### config.mk
export PLATFORM = ihp-sg13g2
export DESIGN_NAME = top_level_reduction_5x5
export DESIGN_NICKNAME = d
export VERILOG_FILES = /design/src/rtl/top_level_reduction_pkg.sv /design/src/rtl/full_adder.sv /design/src/rtl/half_adder.sv /design/src/rtl/top_level_reduction_5x5.sv
export SDC_FILE = /design/constraint.sdc
export NUM_CORES = 1
export LEC_CHECK = 0
export ABC_AREA = 1
export BUFFER_PORTS_ARGS = -buffer_cell sg13g2_buf_2
export CAP_MARGIN = 20
export CELL_PAD_IN_SITES_DETAIL_PLACEMENT = 0
export CELL_PAD_IN_SITES_GLOBAL_PLACEMENT = 1
export CORE_MARGIN = 20
export CORE_UTILIZATION = 41
export CTS_BUF_LIST = sg13g2_buf_16
export CTS_CLUSTER_DIAMETER = 30
export DETAILED_ROUTE_END_ITERATION = 7
export PLACE_DENSITY = 0.77
export SETUP_SLACK_MARGIN = 0.15
export SYNTH_ARGS = -nofsm -noshare
export SYNTH_HDL_FRONTEND = slang
export SYNTH_SLANG_ARGS = --single-unit
### constraint.sdc
create_clock -name clk -period 1.7 [get_ports clk]
set_clock_uncertainty 0.15 [all_clocks]
set_input_delay 0.085 -clock clk [delete_from_list [all_inputs] [get_ports clk]]
set_output_delay 0.085 -clock clk [all_outputs]
set_load 0.01 [all_outputs]
### src/rtl/top_level_reduction_pkg.sv
// Shared widths and types for the 5x5 Wallace multiplier block.
// Product width covers 31*31 = 961 without overflow.
package top_level_reduction_pkg;

   localparam int OP_W   = 5;
   localparam int PROD_W = 10;

   typedef logic [OP_W-1:0]   operand_t;
   typedef logic [PROD_W-1:0] product_t;

endpackage

### src/rtl/full_adder.sv
// Single-bit full adder: purely combinational, zero latency.
// No handshake; output follows inputs.
module full_adder (
   input  logic a,
   input  logic b,
   input  logic cin,
   output logic sum,
   output logic cout
);

   assign sum  = a ^ b ^ cin;
   assign cout = (a & b) | (cin & (a ^ b));

endmodule

### src/rtl/half_adder.sv
// Single-bit half adder: purely combinational, zero latency.
// No handshake; output follows inputs.
module half_adder (
   input  logic a,
   input  logic b,
   output logic sum,
   output logic cout
);

   assign sum  = a ^ b;
   assign cout = a & b;

endmodule

### src/rtl/top_level_reduction_5x5.sv
// Registered 5x5 unsigned multiplier: Wallace reduction plus ripple CPA, P valid 1 cycle after A/B.
// No backpressure: a new operand pair is accepted every cycle.
module top_level_reduction_5x5
   import top_level_reduction_pkg::*;
(
   input  logic              clk,
   input  logic              rst,
   input  logic [OP_W-1:0]   A,
   input  logic [OP_W-1:0]   B,
   output logic [PROD_W-1:0] P
);

   // pp[i][j] carries weight 2^(i+j)
   logic [OP_W-1:0][OP_W-1:0] pp;

   for (genvar i = 0; i < OP_W; i++) begin : g_pp_row
      for (genvar j = 0; j < OP_W; j++) begin : g_pp_col
         assign pp[i][j] = A[j] & B[i];
      end
   end

   // Stage 1: heights 1,2,3,4,5,4,3,2,1 -> 1,2,1,3,4,3,2,3,1
   logic [0:0] s1_col0, s1_col2, s1_col8;
   logic [1:0] s1_col1, s1_col6;
   logic [2:0] s1_col3, s1_col5, s1_col7;
   logic [3:0] s1_col4;

   assign s1_col0[0]   = pp[0][0];
   assign s1_col1      = {pp[1][0], pp[0][1]};
   assign s1_col3[1]   = pp[3][0];
   assign s1_col4[2:1] = {pp[4][0], pp[3][1]};
   assign s1_col5[1]   = pp[4][1];
   assign s1_col7[2:1] = {pp[4][3], pp[3][4]};
   assign s1_col8[0]   = pp[4][4];

   full_adder u_s1_fa2 (.a(pp[0][2]), .b(pp[1][1]), .cin(pp[2][0]), .sum(s1_col2[0]), .cout(s1_col3[0]));
   full_adder u_s1_fa3 (.a(pp[0][3]), .b(pp[1][2]), .cin(pp[2][1]), .sum(s1_col3[2]), .cout(s1_col4[0]));
   full_adder u_s1_fa4 (.a(pp[0][4]), .b(pp[1][3]), .cin(pp[2][2]), .sum(s1_col4[3]), .cout(s1_col5[0]));
   full_adder u_s1_fa5 (.a(pp[1][4]), .b(pp[2][3]), .cin(pp[3][2]), .sum(s1_col5[2]), .cout(s1_col6[0]));
   full_adder u_s1_fa6 (.a(pp[2][4]), .b(pp[3][3]), .cin(pp[4][2]), .sum(s1_col6[1]), .cout(s1_col7[0]));

   // Stage 2: -> 1,2,1,1,3,2,3,1,2
   logic [0:0] s2_col0, s2_col2, s2_col3, s2_col7;
   logic [1:0] s2_col1, s2_col5, s2_col8;
   logic [2:0] s2_col4, s2_col6;

   assign s2_col0      = s1_col0;
   assign s2_col1      = s1_col1;
   assign s2_col2      = s1_col2;
   assign s2_col4[2]   = s1_col4[3];
   assign s2_col6[2:1] = s1_col6;
   assign s2_col8[1]   = s1_col8[0];

   full_adder u_s2_fa3 (.a(s1_col3[0]), .b(s1_col3[1]), .cin(s1_col3[2]), .sum(s2_col3[0]), .cout(s2_col4[0]));
   full_adder u_s2_fa4 (.a(s1_col4[0]), .b(s1_col4[1]), .cin(s1_col4[2]), .sum(s2_col4[1]), .cout(s2_col5[0]));
   full_adder u_s2_fa5 (.a(s1_col5[0]), .b(s1_col5[1]), .cin(s1_col5[2]), .sum(s2_col5[1]), .cout(s2_col6[0]));
   full_adder u_s2_fa7 (.a(s1_col7[0]), .b(s1_col7[1]), .cin(s1_col7[2]), .sum(s2_col7[0]), .cout(s2_col8[0]));

   // Stage 3: -> 1,2,1,1,1,2,2,2,2; the col5 pair needs a half adder because col4 sends it a carry
   logic [0:0] s3_col0, s3_col2, s3_col3, s3_col4;
   logic [1:0] s3_col1, s3_col5, s3_col6, s3_col7, s3_col8;

   assign s3_col0    = s2_col0;
   assign s3_col1    = s2_col1;
   assign s3_col2    = s2_col2;
   assign s3_col3    = s2_col3;
   assign s3_col7[1] = s2_col7[0];
   assign s3_col8    = s2_col8;

   full_adder u_s3_fa4 (.a(s2_col4[0]), .b(s2_col4[1]), .cin(s2_col4[2]), .sum(s3_col4[0]), .cout(s3_col5[0]));
   half_adder u_s3_ha5 (.a(s2_col5[0]), .b(s2_col5[1]), .sum(s3_col5[1]), .cout(s3_col6[0]));
   full_adder u_s3_fa6 (.a(s2_col6[0]), .b(s2_col6[1]), .cin(s2_col6[2]), .sum(s3_col6[1]), .cout(s3_col7[0]));

   // Final carry-propagate add of the two remaining rows
   product_t           row_a, row_b, cpa_sum, p_next;
   logic [PROD_W:0]    cpa_c;

   assign row_a = {1'b0, s3_col8[0], s3_col7[0], s3_col6[0], s3_col5[0],
                   s3_col4[0], s3_col3[0], s3_col2[0], s3_col1[0], s3_col0[0]};
   assign row_b = {1'b0, s3_col8[1], s3_col7[1], s3_col6[1], s3_col5[1],
                   3'b000, s3_col1[1], 1'b0};
   assign cpa_c[0] = 1'b0;

   for (genvar k = 0; k < PROD_W; k++) begin : g_cpa
      full_adder u_fa (.a(row_a[k]), .b(row_b[k]), .cin(cpa_c[k]), .sum(cpa_sum[k]), .cout(cpa_c[k+1]));
   end

   // Top carry is always 0 (961 < 1024); OR-ing it in keeps the net from dangling
   assign p_next = {cpa_sum[PROD_W-1] | cpa_c[PROD_W], cpa_sum[PROD_W-2:0]};

   always_ff @(posedge clk) begin
      if (rst) P <= '0;
      else     P <= p_next;
   end

endmodule

==> impl_metrics.yaml, run 1 <==
setup_path:
  critPathMaxStageDelay_ns: 0.13
  cpMaxStageDelayCell: "o21ai_1"
  crit_path_frequent_cell: "nand2_2"
  critPathLaunchType: "input port"
  cp-end-kind: "register"
  path_class: "input port to register"
  critPathMaxFanout: 5
  cp_cell_sequence: "buf_16 > nand2_2 > o21ai_1 > xnor2_1 > inv_1 > nor2_2 > nor2_2 > xnor2_1 > inv_1 > nand2_2 > nand2_2 > xnor2_1 > nand2_2 > nand2_2 > nand2_2 > nand2_2 > nand2_2 > nand2_2 > nor2_2"
  worstPathArrival_ns: 1.42
  required_ns: 1.55
  crit_start: "A[3]"
sta:
  max_slew_margin_pct: 91.3
  grt_setup_unrepaired: "yes"
  fin_tns_setup_ns: 0
  setup_viol: 0
  fanout_violations: 0
  period_needed_ns: 1.57
  hold_violations: 1
  max_freq_mhz: 637
  timing.hold.ws_ns: -0.00374
  worstMarginPinSlew_ns: 0.217
  maxSlewViolCount: 0
  finalCritPeriodShare_pct: 92.3
run_status:
  violations: "negative hold slack"
  status: "finished with violations"
pwr:
  combPwrFrac_pct: 30.7
  powerDensity_nw_per_um2: 381
  swShare_pct: 23.2
  leakage_nw: 102
  p_clk_share_pct: 32.6
  irDropWorstVdd_mv: 2.27
  p_total_uw: 996
  p_int_uw: 765
  p_seq_share_pct: 36.7
  p_switching_uw: 231
logic_synthesis:
  ys_ff_latch: 10
  yosys_warnings: 1
  synth.largest_area_cell: "dfrbpq_1"
  synth_cell_type_count: 21
  syn_area_um2: 1810
  avgSynthCellArea_um2: 11.6
  syn_inst: 156
  synth_top_area_share_pct: 27.1
  synth_seq_area_share_pct: 27.1
  synthTopCellsByArea: "dfrbpq_1 (27%), nand2_1 (15%), xnor2_1 (12%)"
drt:
  drc: 0
  metal4_length_um: 105
  drt_iter0_drc: 31
  wl_metal3_mm: 1.50
  firstDrtPassIters: 4
  routed_wl_mm: 3.63
  post_drt_wl_per_cell_um: 16.5
  drt-metal2-wl_mm: 2.01
  vias: 1061
  viasPerCell: 4.82
  ant_nets: 0
final_layout:
  fin_nets: 234
  syn2layout_area_growth_pct: 44.8
  n_fill_cell: 222
  antenna_cells: 0
  largest_register: "P"
  multi_input_area_um2: 1270
  drive_gt1_share_pct: 30.0
  largest_reg_flops: 10
  ff_latch_area_um2: 490
  fin_cells: 220
  top_regs: "P x10"
cts:
  cts_sinks: 10
  cts_made_buffers: 3
  path_clk_slew_ns: 0.02
  cts_root_buffer: "buf_16"
  cts_tree: "done"
  htree_levels: 1
  cts_buffer_depth: 2
floorplanning:
  die-area_um2: 11300
  num_io_pins: 22
  num_rows: 16
  fp.dieH_um: 106
  initial_utilization_pct: 45.4
  tap_cells: 0
  coreArea_um2: 3980
  dieWidth_um: 106
global_routing:
  gr-usage-all-layers_pct: 4.40
  antenna_found_initial: 0
  overflow: 0
  grt_pass1_wl_mm: 5.61
  grt_max_degree: 7
  grt_pass1_vias: 1005
worst_hold_path:
  hold_path_depth: 2
  hp-class: "input port to register"
  hold_start: "B[0]"
flow_run:
  cap_violations: 0
place:
  gp_congestion: 0.541
  placed_cells: 189
  hpwl_mm: 2.75
  portBuffers: 21
-- placed cells by master, fill, tap and decap left out, drive strengths merged, types with 4 or more instances in the layout --
cell type	count
a21oi	12
nor2	14
nor2b	5
inv	20
nor3	4
buf	54
dfrbpq	10
nand2b	7
nand2	52
xnor2	15
o21ai	8
tiehi	10
-- layer usage --
metal / global-route usage, % / part of all wire [%] / up-vias
Metal1: - / - / 613
Metal2: 12.1 / 55 / 415
Metal3: 6.26 / 41 / 31
Metal4: 0 / 2.9 / 2
Metal5: 0 / 0.28 / -
-- cell type report --
type / instances / share of cell area [%]
timing repair buffer: 52 / 20.3
inverter: 20 / 4.30
clock buffer: 3 / 5.20
sequential: 10 / 18.7
tie: 10 / 2.77
multi-input combinational: 125 / 48.7
-- Yosys cell counts --
| cell type | count |
|---|---|
| nor2_1 | 12 |
| tiehi | 1 |
| nand2b_1 | 7 |
| a22oi_1 | 1 |
| nor3_1 | 4 |
| nor2_2 | 2 |
| nand2_2 | 15 |
| xnor2_1 | 15 |
| dfrbpq_1 | 10 |
| a21oi_2 | 4 |
| nor2b_1 | 4 |
| nor2b_2 | 1 |
| nand3_1 | 3 |
| nand2_1 | 37 |
| inv_1 | 19 |
| xor2_1 | 2 |
| and2_1 | 1 |
| a21oi_1 | 8 |
| o21ai_1 | 8 |
| inv_2 | 1 |
| and3_1 | 1 |
-- what timing repair did --
action | CTS | global route
hold buffers | 1 | 0
pin swaps | 21 | 24
setup endpoints to repair | 2 | 6
setup buffers | 23 | 4
resized for setup | 15 | 15
hold endpoints to repair | 4 | 0
-- power by group through the flow --
| stage | registers [mW] | clock network (mW) | logic (mW) |
|---|---|---|---|
| 4_1_cts | 0.365 | 0.329 | 0.280 |
| 3_3_place_gp | 0.367 | 0 | 0.223 |
| 3_5_place_dp | 0.367 | 0 | 0.227 |
| 2_1_floorplan | 0.375 | 0 | 0.150 |
| 6_report | 0.365 | 0.324 | 0.306 |
| 5_1_grt | 0.367 | 0.334 | 0.339 |
-- final timing paths --
path,to,slack [ns]
setup / recovery,P[8],0.13
hold / removal,P[0],-0.004
-- critical path, delay by kind of cell --
family | cells | cell delay, ns
xor gates and xnor gates | 3 | 0.34
buffers and inverters | 3 | 0.17
AOI/OAI and AO/OA | 1 | 0.13
and+or+nand+nor | 12 | 0.68
-- per-stage QoR --
step / worst slack, ns / util, % / cell area, um^2
global route: -0.0222 / 65.8 / 2620
CTS: 0.151 / 62.2 / 2470
detailed placement: -0.0351 / 52.4 / 2080
floorplan: 0.204 / - / 1870
finish: 0.131 / 65.8 / 2620
global placement: 0.0216 / 52.4 / 2080
-- logic make-up after synthesis --
group                     synth area share, %
xor gates and xnor gates                 13.7
DFF                                      27.1
buffers and inverters                    6.12
and+or+nand+nor                          40.9
AOI/OAI and AO/OA                        11.8
other                                   0.402
No activity file was read; power rests on OpenSTA's default activity.
==> inputs of run 2 (changes only) <==
--- a/config.mk
+++ b/config.mk
@@ -5,17 +5,16 @@
 export SDC_FILE = /design/constraint.sdc
 export NUM_CORES = 1
 export LEC_CHECK = 0
-export ABC_AREA = 1
 export BUFFER_PORTS_ARGS = -buffer_cell sg13g2_buf_2
 export CAP_MARGIN = 20
 export CELL_PAD_IN_SITES_DETAIL_PLACEMENT = 0
 export CELL_PAD_IN_SITES_GLOBAL_PLACEMENT = 1
 export CORE_MARGIN = 20
-export CORE_UTILIZATION = 41
+export CORE_UTILIZATION = 44
 export CTS_BUF_LIST = sg13g2_buf_16
 export CTS_CLUSTER_DIAMETER = 30
 export DETAILED_ROUTE_END_ITERATION = 7
-export PLACE_DENSITY = 0.77
+export PLACE_DENSITY = 0.78
 export SETUP_SLACK_MARGIN = 0.15
 export SYNTH_ARGS = -nofsm -noshare
 export SYNTH_HDL_FRONTEND = slang
==> impl_metrics.yaml, run 2 <==
run_status:
  status: "completed"
final_layout:
  fin_cells: 278
  final_common_cell: "buf_1"
  antenna_cells: 0
  largest_reg_flops: 10
  multi_input_area_um2: 1770
  fin_nets: 292
  top_regs: "P x10"
  ff_latch_area_um2: 490
  layout_common_cells: "buf_1 (39), nand2_1 (30), buf_2 (25)"
  drive_gt1_share_pct: 20.5
  syn2layout_area_growth_pct: 44.3
  largest_register: "P"
  n_fill_cell: 250
sta:
  max_slew_margin_pct: 91.8
  grt_setup_unrepaired: "yes"
  maxSlewViolCount: 0
  finalCritPeriodShare_pct: 94.2
  max_freq_mhz: 624
  fanout_violations: 0
  hold_violations: 0
  worstMarginPinSlew_ns: 0.206
  fin_tns_setup_ns: 0
  timing.hold.ws_ns: 0.0164
  setup_viol: 0
  finalWorstSetupSlack_ns: 0.0987
  period_needed_ns: 1.60
logic_synthesis:
  synth_cell_type_count: 32
  avgSynthCellArea_um2: 12.0
  synth_common_cells: "nand2_1 (37), o21ai_1 (17), xnor2_1 (15)"
  syn_inst: 198
  synth_most_common_cell: "nand2_1"
  synth_top_area_share_pct: 20.6
  yosys_warnings: 1
  synth.largest_area_cell: "dfrbpq_1"
  synthTopCellsByArea: "dfrbpq_1 (21%), nand2_1 (11%), xnor2_1 (9.2%)"
  ys_ff_latch: 10
  syn_area_um2: 2380
  synthFlopType: "dfrbpq_1"
  synth_seq_area_share_pct: 20.6
cts:
  cts_buffer_depth: 2
  ctsHoldBuffers: 0
  htree_levels: 1
  cts_root_buffer: "buf_16"
  cts_sinks: 10
  cts_tree: "done"
  path_clk_slew_ns: 0.02
  cts_made_buffers: 3
setup_path:
  cp-end-kind: "register"
  required_ns: 1.51
  path_class: "input port to register"
  critPathLaunchType: "input port"
  critPathMaxFanout: 6
  worstPathArrival_ns: 1.41
place:
  portBuffers: 21
  pre_cts_ws_ns: -0.0969
  hpwl_mm: 3.88
  placed_cells: 251
  gp_congestion: 0.504
drt:
  firstDrtPassIters: 4
  ant_nets: 0
  drc: 0
  routed_wl_mm: 5.39
  viasPerCell: 5.67
  drt_iter0_drc: 109
  post_drt_wl_per_cell_um: 19.4
  vias: 1575
floorplanning:
  initial_utilization_pct: 47.9
  tap_cells: 0
  num_io_pins: 22
  dieWidth_um: 114
  coreArea_um2: 4960
  die-area_um2: 12900
  num_rows: 18
  fp.dieH_um: 114
global_routing:
  overflow: 0
  grt_pass1_vias: 1485
  gr-usage-all-layers_pct: 5.51
  antenna_found_initial: 0
  grt_max_degree: 9
  grt_pass1_wl_mm: 8.22
worst_hold_path:
  holdPathEnd: "P[9]"
  hp-class: "input port to register"
  hold_path_depth: 2
  hold_start: "rst"
pwr:
  irDropWorstVdd_mv: 2.02
  powerDensity_nw_per_um2: 319
  leakage_nw: 124
  p_total_mw: 1.09
flow_run:
  cap_violations: 0
[run 2: worst max-delay path, cell delays in order]
cell and delay, ns:
buf_16 0.05, buf_16 0.06, nand4_1 0.18, a221oi_1 0.19, a221oi_1 0.08, xor2_1 0.13
a21o_1 0.13, a21o_1 0.07, nand3_1 0.11, or2_2 0.16, a221oi_1 0.16
[run 2: cells by family (layout without fill, tap and decap cells)]
family	Yosys count	after routing	synth area share, %
mux	3	3	2.29
xor+xnor	23	23	14.0
simple gates	90	90	32.5
buf+inv	18	89	6.79
compound gates	53	53	23.5
other cells	1	10	0.305
flops	10	10	20.6
[run 2: how the worst max path moves through the flow]
stage / start / end / slack [ns]
2_1_floorplan: A[2] / P[7] / 0.13
3_3_place_gp: A[3] / P[9] / -0.07
3_5_place_dp: A[3] / P[9] / -0.1
4_1_cts: A[3] / P[9] / 0.13
5_1_grt: A[2] / P[9] / -0.03
6_report: A[2] / P[9] / 0.1
[run 2: power breakdown]
group / switching (mW) / internal (mW)
clock: 0.0682 / 0.256
combinational: 0.200 / 0.205
sequential: 0.00382 / 0.362
total: 0.272 / 0.822
[run 2: layout make-up]
class / count / area share (%)
tie: 10 / 2.11
multi-input combinational: 169 / 51.6
timing repair buffer: 78 / 26.7
sequential: 10 / 14.3
clock buffer: 3 / 3.96
inverter: 8 / 1.27
[run 2: metrics by stage]
stage          utilization, %  cell area [um^2]
2_1_floorplan               -              2480
3_3_place_gp             55.8              2770
3_5_place_dp             55.8              2770
4_1_cts                  65.0              3230
5_1_grt                  69.2              3430
6_report                 69.2              3430
[run 2: layer usage]
metal	wire (um)	share of wire (%)	global-route usage, %	vias up
Metal1	-	-	-	842
Metal2	3060	57	16.1	697
Metal4	218	4.0	0	0
Metal3	2110	39	7.13	36
Metal5	0	0	0	-
[run 2: repair_timing]
| action | CTS | global route |
|---|---|---|
| setup buffers | 19 | 5 |
| gates resized for setup | 23 | 24 |
| pin swaps | 18 | 25 |
| endpoints found under the setup margin | 5 | 6 |
==> inputs of run 3 (changes only) <==
--- a/config.mk
+++ b/config.mk
@@ -14,6 +14,7 @@
 export CTS_BUF_LIST = sg13g2_buf_16
 export CTS_CLUSTER_DIAMETER = 30
 export DETAILED_ROUTE_END_ITERATION = 7
+export GPL_TIMING_DRIVEN = 0
 export PLACE_DENSITY = 0.78
 export SETUP_SLACK_MARGIN = 0.15
 export SYNTH_ARGS = -nofsm -noshare
==> impl_metrics.yaml, run 3 (synthesis gave the netlist of run 2 again) <==
final_layout:
  syn2layout_area_growth_pct: 44.0
  fin_cells: 263
  final_common_cell: "nand2_1"
  largest_register: "P"
  top_regs: "P x10"
  utilization_pct: 69.0
  layout_common_cells: "nand2_1 (30), buf_2 (23), buf_1 (22)"
  antenna_cells: 0
  drive_gt1_share_pct: 23.2
  largest_reg_flops: 10
  fin_nets: 277
place:
  placed_cells: 237
  gp_congestion: 0.505
  hpwl_mm: 3.96
  portBuffers: 20
  pre_cts_ws_ns: -0.370
cts:
  cts_buffer_depth: 2
  cts_tree: "done"
  cts_sinks: 10
  cts_made_buffers: 3
  htree_levels: 1
  cts_root_buffer: "buf_16"
  path_clk_slew_ns: 0.02
  ctsHoldBuffers: 0
floorplanning:
  dieWidth_um: 114
  coreArea_um2: 4960
  fp.dieH_um: 114
  initial_utilization_pct: 47.9
  die-area_um2: 12900
  num_io_pins: 22
  num_rows: 18
  tap_cells: 0
worst_hold_path:
  holdPathEnd: "P[5]"
  hold_start: "rst"
  hp-class: "input port to register"
  hold_path_depth: 3
sta:
  finalWorstSetupSlack_ns: -0.00236
  maxSlewViolCount: 0
  setup_viol: 1
  timing.hold.ws_ns: 0.0533
  max_freq_mhz: 587
  hold_violations: 0
  fin_tns_setup_ns: -0.00236
  finalCritPeriodShare_pct: 100
  period_needed_ns: 1.70
  grt_setup_unrepaired: "yes"
  max_slew_margin_pct: 86.6
  fanout_violations: 0
  worstMarginPinSlew_ns: 0.336
setup_path:
  cp_cell_sequence: "buf_16 > buf_16 > buf_16 > nand2_2 > xor2_1 > xnor2_1 > o21ai_1 > o21ai_1 > a21o_1 > nand3_1 > or2_2 > a221oi_1"
  crit_path_frequent_cell: "buf_16"
  critPathLaunchType: "input port"
  required_ns: 1.52
  path_class: "input port to register"
  critPathMaxFanout: 7
  cp-end-kind: "register"
  cpMaxStageDelayCell: "o21ai_1"
  critPathMaxStageDelay_ns: 0.23
  worstPathArrival_ns: 1.52
drt:
  vias: 1564
  ant_nets: 0
  post_drt_wl_per_cell_um: 21.2
  drt_iter0_drc: 105
  viasPerCell: 5.95
  routed_wl_mm: 5.57
  drc: 0
  firstDrtPassIters: 4
global_routing:
  antenna_found_initial: 0
  grt_pass1_vias: 1532
  grt_max_degree: 9
  overflow: 0
  grt_pass1_wl_mm: 9.06
  gr-usage-all-layers_pct: 6.07
pwr:
  irDropWorstVdd_mv: 1.19
  powerDensity_nw_per_um2: 321
  leakage_nw: 125
run_status:
  violations: "negative setup slack"
  status: "finished with violations"
flow_run:
  cap_violations: 0
-- run 3: cell types whose count changed in the layout (fill, tap and decap cells not counted) --
cell / delta
nor3_2: +1
nor3_1: -1
buf_1: -17
buf_2: -2
inv_2: +1
buf_8: +4
buf_4: -1
buf_16: +1
inv_1: -1
-- run 3: how the worst max path moves through the flow --
stage	start	to	slack, ns	depth (start not counted)
global placement	A[3]	P[6]	-0.15	10
finish	B[1]	P[9]	-0.002	12
floorplan	A[2]	P[7]	0.13	9
CTS	B[1]	P[9]	0.05	13
global route	B[1]	P[9]	-0.14	12
detailed placement	A[2]	P[9]	-0.37	13
-- run 3: worst max-delay path: cells and delay by family --
family | cells | cell delay [ns]
buffers and inverters | 3 | 0.20
XOR/XNOR | 2 | 0.27
AO/OA/AOI/OAI | 4 | 0.65
AND/OR/NAND/NOR | 3 | 0.31
-- run 3: metrics by stage --
step	power, mW	area [um^2]
floorplan	0.593	2480
global placement	0.662	2660
detailed placement	0.676	2740
CTS	1.06	3310
global route	1.16	3430
finish	1.10	3430
-- run 3: per-layer routing --
layer   track usage [%]  routed length, um  vias to the layer above
Metal5                0                  3                        -
Metal4            0.190                327                        2
Metal3             8.30               2220                       61
Metal2             17.0               3020                      692
Metal1                -                  -                      809
-- run 3: repair_timing --
| item | CTS | global route |
|---|---|---|
| pin swaps | 15 | 16 |
| resized for setup | 39 | 14 |
| setup endpoints to repair | 6 | 6 |
| hold endpoints to repair | 0 | 0 |
| setup buffers | 18 | 5 |
-- run 3: power breakdown --
| part | internal [mW] | switching, mW |
|---|---|---|
| clock network | 0.256 | 0.0665 |
| registers | 0.362 | 0.00424 |
| logic | 0.209 | 0.203 |
-- run 3: final cells by class --
class | count | area [um^2]
Multi-Input combinational cell | 169 | 1780
Fill cell | 254 | 1540
Timing Repair Buffer | 53 | 688
Sequential cell | 10 | 490
Buffer | 10 | 214
Clock buffer | 3 | 136
Tie cell | 10 | 72.6
Inverter | 8 | 45.4
